$ cat src/rtl/cpu_types_pkg.sv
// Shared CPU-wide types: machine word and RAM handshake state.
package cpu_types_pkg;
  localparam int unsigned WORD_W = 32;

  typedef logic [WORD_W-1:0] word_t;

  typedef enum logic [1:0] {
    FREE   = 2'd0,
    BUSY   = 2'd1,
    ACCESS = 2'd2,
    ERROR  = 2'd3
  } ramstate_t;
endpackage

$ cat src/rtl/arbiter_pkg.sv
// Types local to the RAM arbiter: FSM state and per-core LL/SC link register.
package arbiter_pkg;
  typedef enum logic {
    IDLE  = 1'b0,
    GRANT = 1'b1
  } arb_state_t;

  typedef struct packed {
    logic                valid;
    cpu_types_pkg::word_t addr;
  } link_t;
endpackage

$ cat src/rtl/rr_picker.sv
// Combinational round-robin priority encoder: first active request at or above ptr.
module rr_picker #(
  parameter int unsigned N  = 2,
  parameter int unsigned PW = (N > 1) ? $clog2(N) : 1
) (
  input  logic [N-1:0]  req,
  input  logic [PW-1:0] ptr,
  output logic [N-1:0]  gnt,
  output logic          valid
);
  int unsigned idx;

  always_comb begin
    gnt   = '0;
    valid = 1'b0;
    idx   = 0;
    for (int i = 0; i < N; i++) begin
      idx = 32'(ptr) + 32'(i);
      if (idx >= N) idx = idx - N;
      if (!valid && req[PW'(idx)]) begin
        gnt[PW'(idx)] = 1'b1;
        valid         = 1'b1;
      end
    end
  end
endmodule

$ cat src/rtl/ram_arbiter.sv
// Shares the single-ported RAM between per-core icache/dcache ports and
// resolves LL/SC through per-core link registers.
module ram_arbiter
  import cpu_types_pkg::*;
  import arbiter_pkg::*;
#(
  parameter int unsigned CPUS = 2
) (
  input  logic                 CLK,
  input  logic                 nRST,
  input  logic [CPUS-1:0]      iREN,
  input  logic [CPUS-1:0][31:0] iaddr,
  output logic [CPUS-1:0]      iwait,
  output logic [CPUS-1:0][31:0] iload,
  input  logic [CPUS-1:0]      dREN,
  input  logic [CPUS-1:0]      dWEN,
  input  logic [CPUS-1:0]      datomic,
  input  logic [CPUS-1:0][31:0] daddr,
  input  logic [CPUS-1:0][31:0] dstore,
  output logic [CPUS-1:0]      dwait,
  output logic [CPUS-1:0][31:0] dload,
  output logic                 ramREN,
  output logic                 ramWEN,
  output logic [31:0]          ramaddr,
  output logic [31:0]          ramstore,
  input  logic [31:0]          ramload,
  input  ramstate_t            ramstate
);
  localparam int unsigned PW = (CPUS > 1) ? $clog2(CPUS) : 1;

  arb_state_t      state;
  logic [PW-1:0]   rr_ptr;
  logic [PW-1:0]   gnt_core;
  logic            gnt_is_d;
  word_t           lat_addr;
  word_t           lat_store;
  logic            lat_wen;
  logic            lat_atomic;
  link_t           links [CPUS];

  logic [CPUS-1:0] d_req;
  logic [CPUS-1:0] d_gnt;
  logic [CPUS-1:0] i_gnt;
  logic            d_vld;
  logic            i_vld;
  logic [CPUS-1:0] win_c;
  logic [PW-1:0]   win_idx_c;
  link_t           lk_c;
  logic            is_sc_c;
  logic            sc_fail_c;
  logic            req_held_c;
  logic            done_c;
  logic            abort_c;

  assign d_req = dREN | dWEN;

  rr_picker #(.N(CPUS), .PW(PW)) u_pick_d (
    .req   (d_req),
    .ptr   (rr_ptr),
    .gnt   (d_gnt),
    .valid (d_vld)
  );

  rr_picker #(.N(CPUS), .PW(PW)) u_pick_i (
    .req   (iREN),
    .ptr   (rr_ptr),
    .gnt   (i_gnt),
    .valid (i_vld)
  );

  // Data requests beat instruction requests; reduce one-hot winner to an index.
  always_comb begin
    win_c     = d_vld ? d_gnt : i_gnt;
    win_idx_c = '0;
    for (int k = 0; k < CPUS; k++) begin
      if (win_c[k]) win_idx_c = PW'(k);
    end
  end

  // A failing SC never touches the RAM and completes in its first GRANT cycle.
  always_comb begin
    lk_c       = links[gnt_core];
    is_sc_c    = gnt_is_d && lat_wen && lat_atomic;
    sc_fail_c  = (state == GRANT) && is_sc_c && !(lk_c.valid && (lk_c.addr == lat_addr));
    req_held_c = gnt_is_d ? d_req[gnt_core] : iREN[gnt_core];
    done_c     = (state == GRANT) && req_held_c && (sc_fail_c || (ramstate == ACCESS));
    abort_c    = (state == GRANT) && !req_held_c;
  end

  always_comb begin
    ramREN   = 1'b0;
    ramWEN   = 1'b0;
    ramaddr  = '0;
    ramstore = '0;
    if ((state == GRANT) && !sc_fail_c) begin
      ramREN   = !gnt_is_d || !lat_wen;
      ramWEN   = gnt_is_d && lat_wen;
      ramaddr  = lat_addr;
      ramstore = gnt_is_d ? lat_store : '0;
    end
  end

  always_comb begin
    iwait = iREN;
    dwait = d_req;
    iload = '0;
    dload = '0;
    if (done_c) begin
      if (gnt_is_d) begin
        dwait[gnt_core] = 1'b0;
        dload[gnt_core] = is_sc_c ? {31'd0, !sc_fail_c} : ramload;
      end else begin
        iwait[gnt_core] = 1'b0;
        iload[gnt_core] = ramload;
      end
    end
  end

  always_ff @(posedge CLK or negedge nRST) begin
    if (!nRST) begin
      state      <= IDLE;
      rr_ptr     <= '0;
      gnt_core   <= '0;
      gnt_is_d   <= 1'b0;
      lat_addr   <= '0;
      lat_store  <= '0;
      lat_wen    <= 1'b0;
      lat_atomic <= 1'b0;
      for (int k = 0; k < CPUS; k++) links[k] <= '0;
    end else begin
      case (state)
        IDLE: begin
          if (d_vld || i_vld) begin
            state      <= GRANT;
            gnt_core   <= win_idx_c;
            gnt_is_d   <= d_vld;
            lat_addr   <= d_vld ? daddr[win_idx_c] : iaddr[win_idx_c];
            lat_store  <= d_vld ? dstore[win_idx_c] : '0;
            lat_wen    <= d_vld && dWEN[win_idx_c];
            lat_atomic <= d_vld && datomic[win_idx_c];
          end
        end
        GRANT: begin
          if (abort_c) begin
            state <= IDLE;
          end else if (done_c) begin
            state  <= IDLE;
            rr_ptr <= (32'(gnt_core) == CPUS - 1) ? '0 : gnt_core + 1'b1;
            // LL arms the link; any completed store kills every link on that address.
            if (gnt_is_d && lat_atomic && !lat_wen) begin
              links[gnt_core] <= '{valid: 1'b1, addr: lat_addr};
            end else if (sc_fail_c) begin
              links[gnt_core].valid <= 1'b0;
            end else if (gnt_is_d && lat_wen) begin
              for (int k = 0; k < CPUS; k++) begin
                if (links[k].addr == lat_addr) links[k].valid <= 1'b0;
              end
            end
          end
        end
        default: state <= IDLE;
      endcase
    end
  end
endmodule

$ cat config.mk
export PLATFORM = asap7
export DESIGN_NAME = ram_arbiter
export DESIGN_NICKNAME = d
export VERILOG_FILES = /design/src/rtl/cpu_types_pkg.sv /design/src/rtl/arbiter_pkg.sv /design/src/rtl/rr_picker.sv /design/src/rtl/ram_arbiter.sv
export SDC_FILE = /design/constraint.sdc
export NUM_CORES = 1
export LEC_CHECK = 0
export BUFFER_PORTS_ARGS = -buffer_cell BUFx2_ASAP7_75t_R
export CORE_MARGIN = 2.5
export CORE_UTILIZATION = 30
export CORNER = WC
export DETAILED_ROUTE_END_ITERATION = 8
export GPL_TIMING_DRIVEN = 0
export PLACE_DENSITY_LB_ADDON = 0.2
export SLEW_MARGIN = 20
export SYNTH_ARGS = -nofsm -noshare
export SYNTH_HDL_FRONTEND = slang
export SYNTH_SLANG_ARGS = --single-unit
export TNS_END_PERCENT = 30
$ cat constraint.sdc
# times in ps, capacitances in fF
create_clock -name CLK -period 1604 [get_ports CLK]
set_input_delay 320.8 -clock CLK [delete_from_list [all_inputs] [get_ports CLK]]
set_output_delay 320.8 -clock CLK [all_outputs]
set_load 2 [all_outputs]
==> results.cfg <==
[placement]
gp_congestion = 0.568
hpwl_um = 4730
portBuffers = 433

[finish]
utilization_pct = 41.0
nets = 1932
fillers = 2605
num_antenna_cells = 0
area_delta_synth_final_pct = 33.9
drive_gt1_share_pct = 56.3

[timing]
hold_viol = 0
grt_setup_unrepaired = no
relSlewSlack_pct = 56.2
finalSetupViolations = 0
slew_violations = 0
fin_skew_ps = 9.77
fmax_mhz = 877
fin_tns_setup_ps = 0
tightest_slew_ps = 140
min_period_over_period_pct = 71.1
period_needed_ps = 1140

[global_route]
grt_max_degree = 58
grt_pass1_vias = 12200
grt_first_pass_wirelength_um = 7820
grt_use_total_pct = 8.79
overflow = 0

[floorplan]
dieArea_um2 = 741
rows = 81
initial_core_util_pct = 30.6
core_um2 = 484
die_w_um = 27.2
die_h_um = 27.2
ioPinCount = 434

[clock_tree]
cts_tree = done
cts-buffers-inserted = 17
postCtsSetupRepairBufs = 0
htreeDepth = 4
clock_path_buffers = 2
cts_resized = 0
cts-hold-fix-buffers = 0
path_clk_slew_ps = 18
clockRootBuffer = BUFx8
clkLatencyLatePin_ps = 114
clock_sinks = 136

[routing]
dr.pass1.iters = 4
route.vias.total = 12800
wl_um = 5530
dr.first_iter.drc_count = 202
via_per_inst = 6.84
wire_per_inst_um = 2.96
ant_nets = 0
route.detailed.drc = 0

[setup_path]
worstPathRequired_ps = 1283
crit_path_start_kind = flop
worstPathMaxFanout = 10
arrival_ps = 819
endpoint_kind = output pin
worstSetupPathType = flop to output pin

[yosys]
synth_flop_cell = DFFASRHQNx1
syn_area_um2 = 148
synth-async-reset-ratio_pct = 100
synth-seq-cells = 136
yosysSeqAreaShare_pct = 34.8
ys_types = 34
syn-instance-count = 1107
yosysWarningCount = 1
avgSynthCellArea_um2 = 0.134

[power_and_ir_drop]
powerDensity_nw_per_um2 = 3010
p_leak_nw = 2560
irDropWorstVdd_mv = 0.989

[flow_run]
cap_violations = 0

[run_status]
outcome = finished clean

[worst_hold_path]
hp-class = flop to flop
-- critical path, stage by stage (launching register included) --
cell and delay [ps]:
DFFASRHQNx1 140, XOR2x2 65, OR4x1 60, OR4x1 72
OR5x1 93, AND5x2 71, OA211x2 90, BUFx12f 43
AND2x4 31, BUFx2 33
-- path summary, 6_finish.rpt --
path,from,to,slack [ps],cells past startpoint
worst min register to register,links[13]$_DFFE_PN0P_,links[13]$_DFFE_PN0P_,87,1
worst max-delay path,lat_addr[20]$_DFFE_PN0P_,dload[18],464,9
min in group asynchronous,nRST,links[46]$_DFFE_PN0P_,214,1
max in group asynchronous,nRST,lat_store[20]$_DFFE_PN0P_,1186,3
worst max register to register,lat_addr[20]$_DFFE_PN0P_,links[31]$_DFFE_PN0P_,904,10
worst min-delay path,links[13]$_DFFE_PN0P_,links[13]$_DFFE_PN0P_,87,1
-- synth_stat cells, drive strengths merged, types with 2 or more instances --
| cell | n | area (µm²) |
|---|---|---|
| XOR2 | 60 | 9.62 |
| AO221 | 36 | 5.25 |
| AOI221 | 2 | 0.408 |
| AND2 | 197 | 20.7 |
| AND3 | 68 | 5.95 |
| OR4 | 17 | 1.75 |
| NAND3 | 3 | 0.481 |
| OR3 | 10 | 0.875 |
| NAND2 | 7 | 0.671 |
| BUF | 121 | 10.2 |
| AO21 | 74 | 6.47 |
| OR2 | 36 | 3.15 |
| NOR2 | 69 | 6.04 |
| OA211 | 5 | 0.583 |
| OR5 | 5 | 0.583 |
| AND4 | 2 | 0.204 |
| OAI21 | 2 | 0.233 |
| DFFASRHQN | 136 | 51.6 |
| INV | 81 | 3.54 |
| AOI21 | 65 | 7.58 |
| OA21 | 72 | 7.35 |
| AO32 | 33 | 3.85 |
-- registers in the layout (all words and copies together), names as in the netlist --
register,flops
gnt_core,1
gnt_is_d,1
lat_addr,32
lat_atomic,1
lat_store,32
lat_wen,1
links,66
rr_ptr,1
state,1
-- report_power, final --
part | switching (W) | internal [W]
Sequential | 0.0000460 | 0.000136
Combinational | 0.000142 | 0.000168
Clock | 0.0000367 | 0.0000657
Total | 0.000225 | 0.000369
-- cells in the final DEF (no fill, tap or decap), types with 2 or more instances in the layout --
master and n:
AND2x2 137, AND2x4 60, AND3x1 68, AND4x1 2
AO21x1 74, AO221x1 36, AO32x1 33, AOI21x1 65
AOI221x1 2, BUFx12f 6, BUFx16f 17, BUFx2 536
BUFx3 12, BUFx8 5, DFFASRHQNx1 136, INVx1 81
INVx3 4, INVx4 3, NAND2x1 6, NAND3x1 3
NOR2x1 69, OA211x2 5, OA21x2 72, OAI21x1 2
OR2x2 36, OR3x1 10, OR4x1 16, OR5x1 5
TIEHIx1 136, XOR2x2 60
-- through the flow --
step	setup slack, ps	std cells	cell area (µm²)	hold slack [ps]	total power, W
after floorplan	594	1242	154	84.1	0.000411
after global placement	506	1837	190	86.4	0.000496
after detailed placement	505	1839	191	87.4	0.000498
after CTS	454	1871	198	87.3	0.000601
after global routing	435	1871	198	88.7	0.000620
final	464	1871	198	86.6	0.000597
-- final cells by class --
cell class              count  area [µm²]  share of cell area [%]
clock buffers              23        6.18                    3.12
flip-flops and latches    136        51.6                    26.0
multi-input cells         768        82.8                    41.7
inverters                  81        3.54                    1.79
repair buffers            435        32.4                    16.3
clock inverters             9       0.977                   0.493
well taps                 162        4.72                    2.38
tie cells                 136        5.95                    3.00
plain buffers             121        10.2                    5.13
-- kinds of logic (layout without fill, tap and decap cells) --
logic type / count (synthesis) / after routing / synth area share (%)
other: 1 / 136 / 0.0295
xor gates and xnor gates: 60 / 60 / 6.50
buffers and inverters: 202 / 669 / 9.26
and+or+nand+nor: 415 / 415 / 27.5
DFF: 136 / 136 / 34.8
AOI/OAI and AO/OA: 293 / 293 / 21.9
-- layer usage --
metal  vias up  routed length (µm)  track usage [%]
M5           0                 443             4.20
M3         897                2520             17.2
M2        6853                1780             15.7
M6           0                   0                0
M4         300                 790             6.37
M1        4752                   -                -
M7           -                   0                0
No activity file was read; power rests on OpenSTA's default activity.
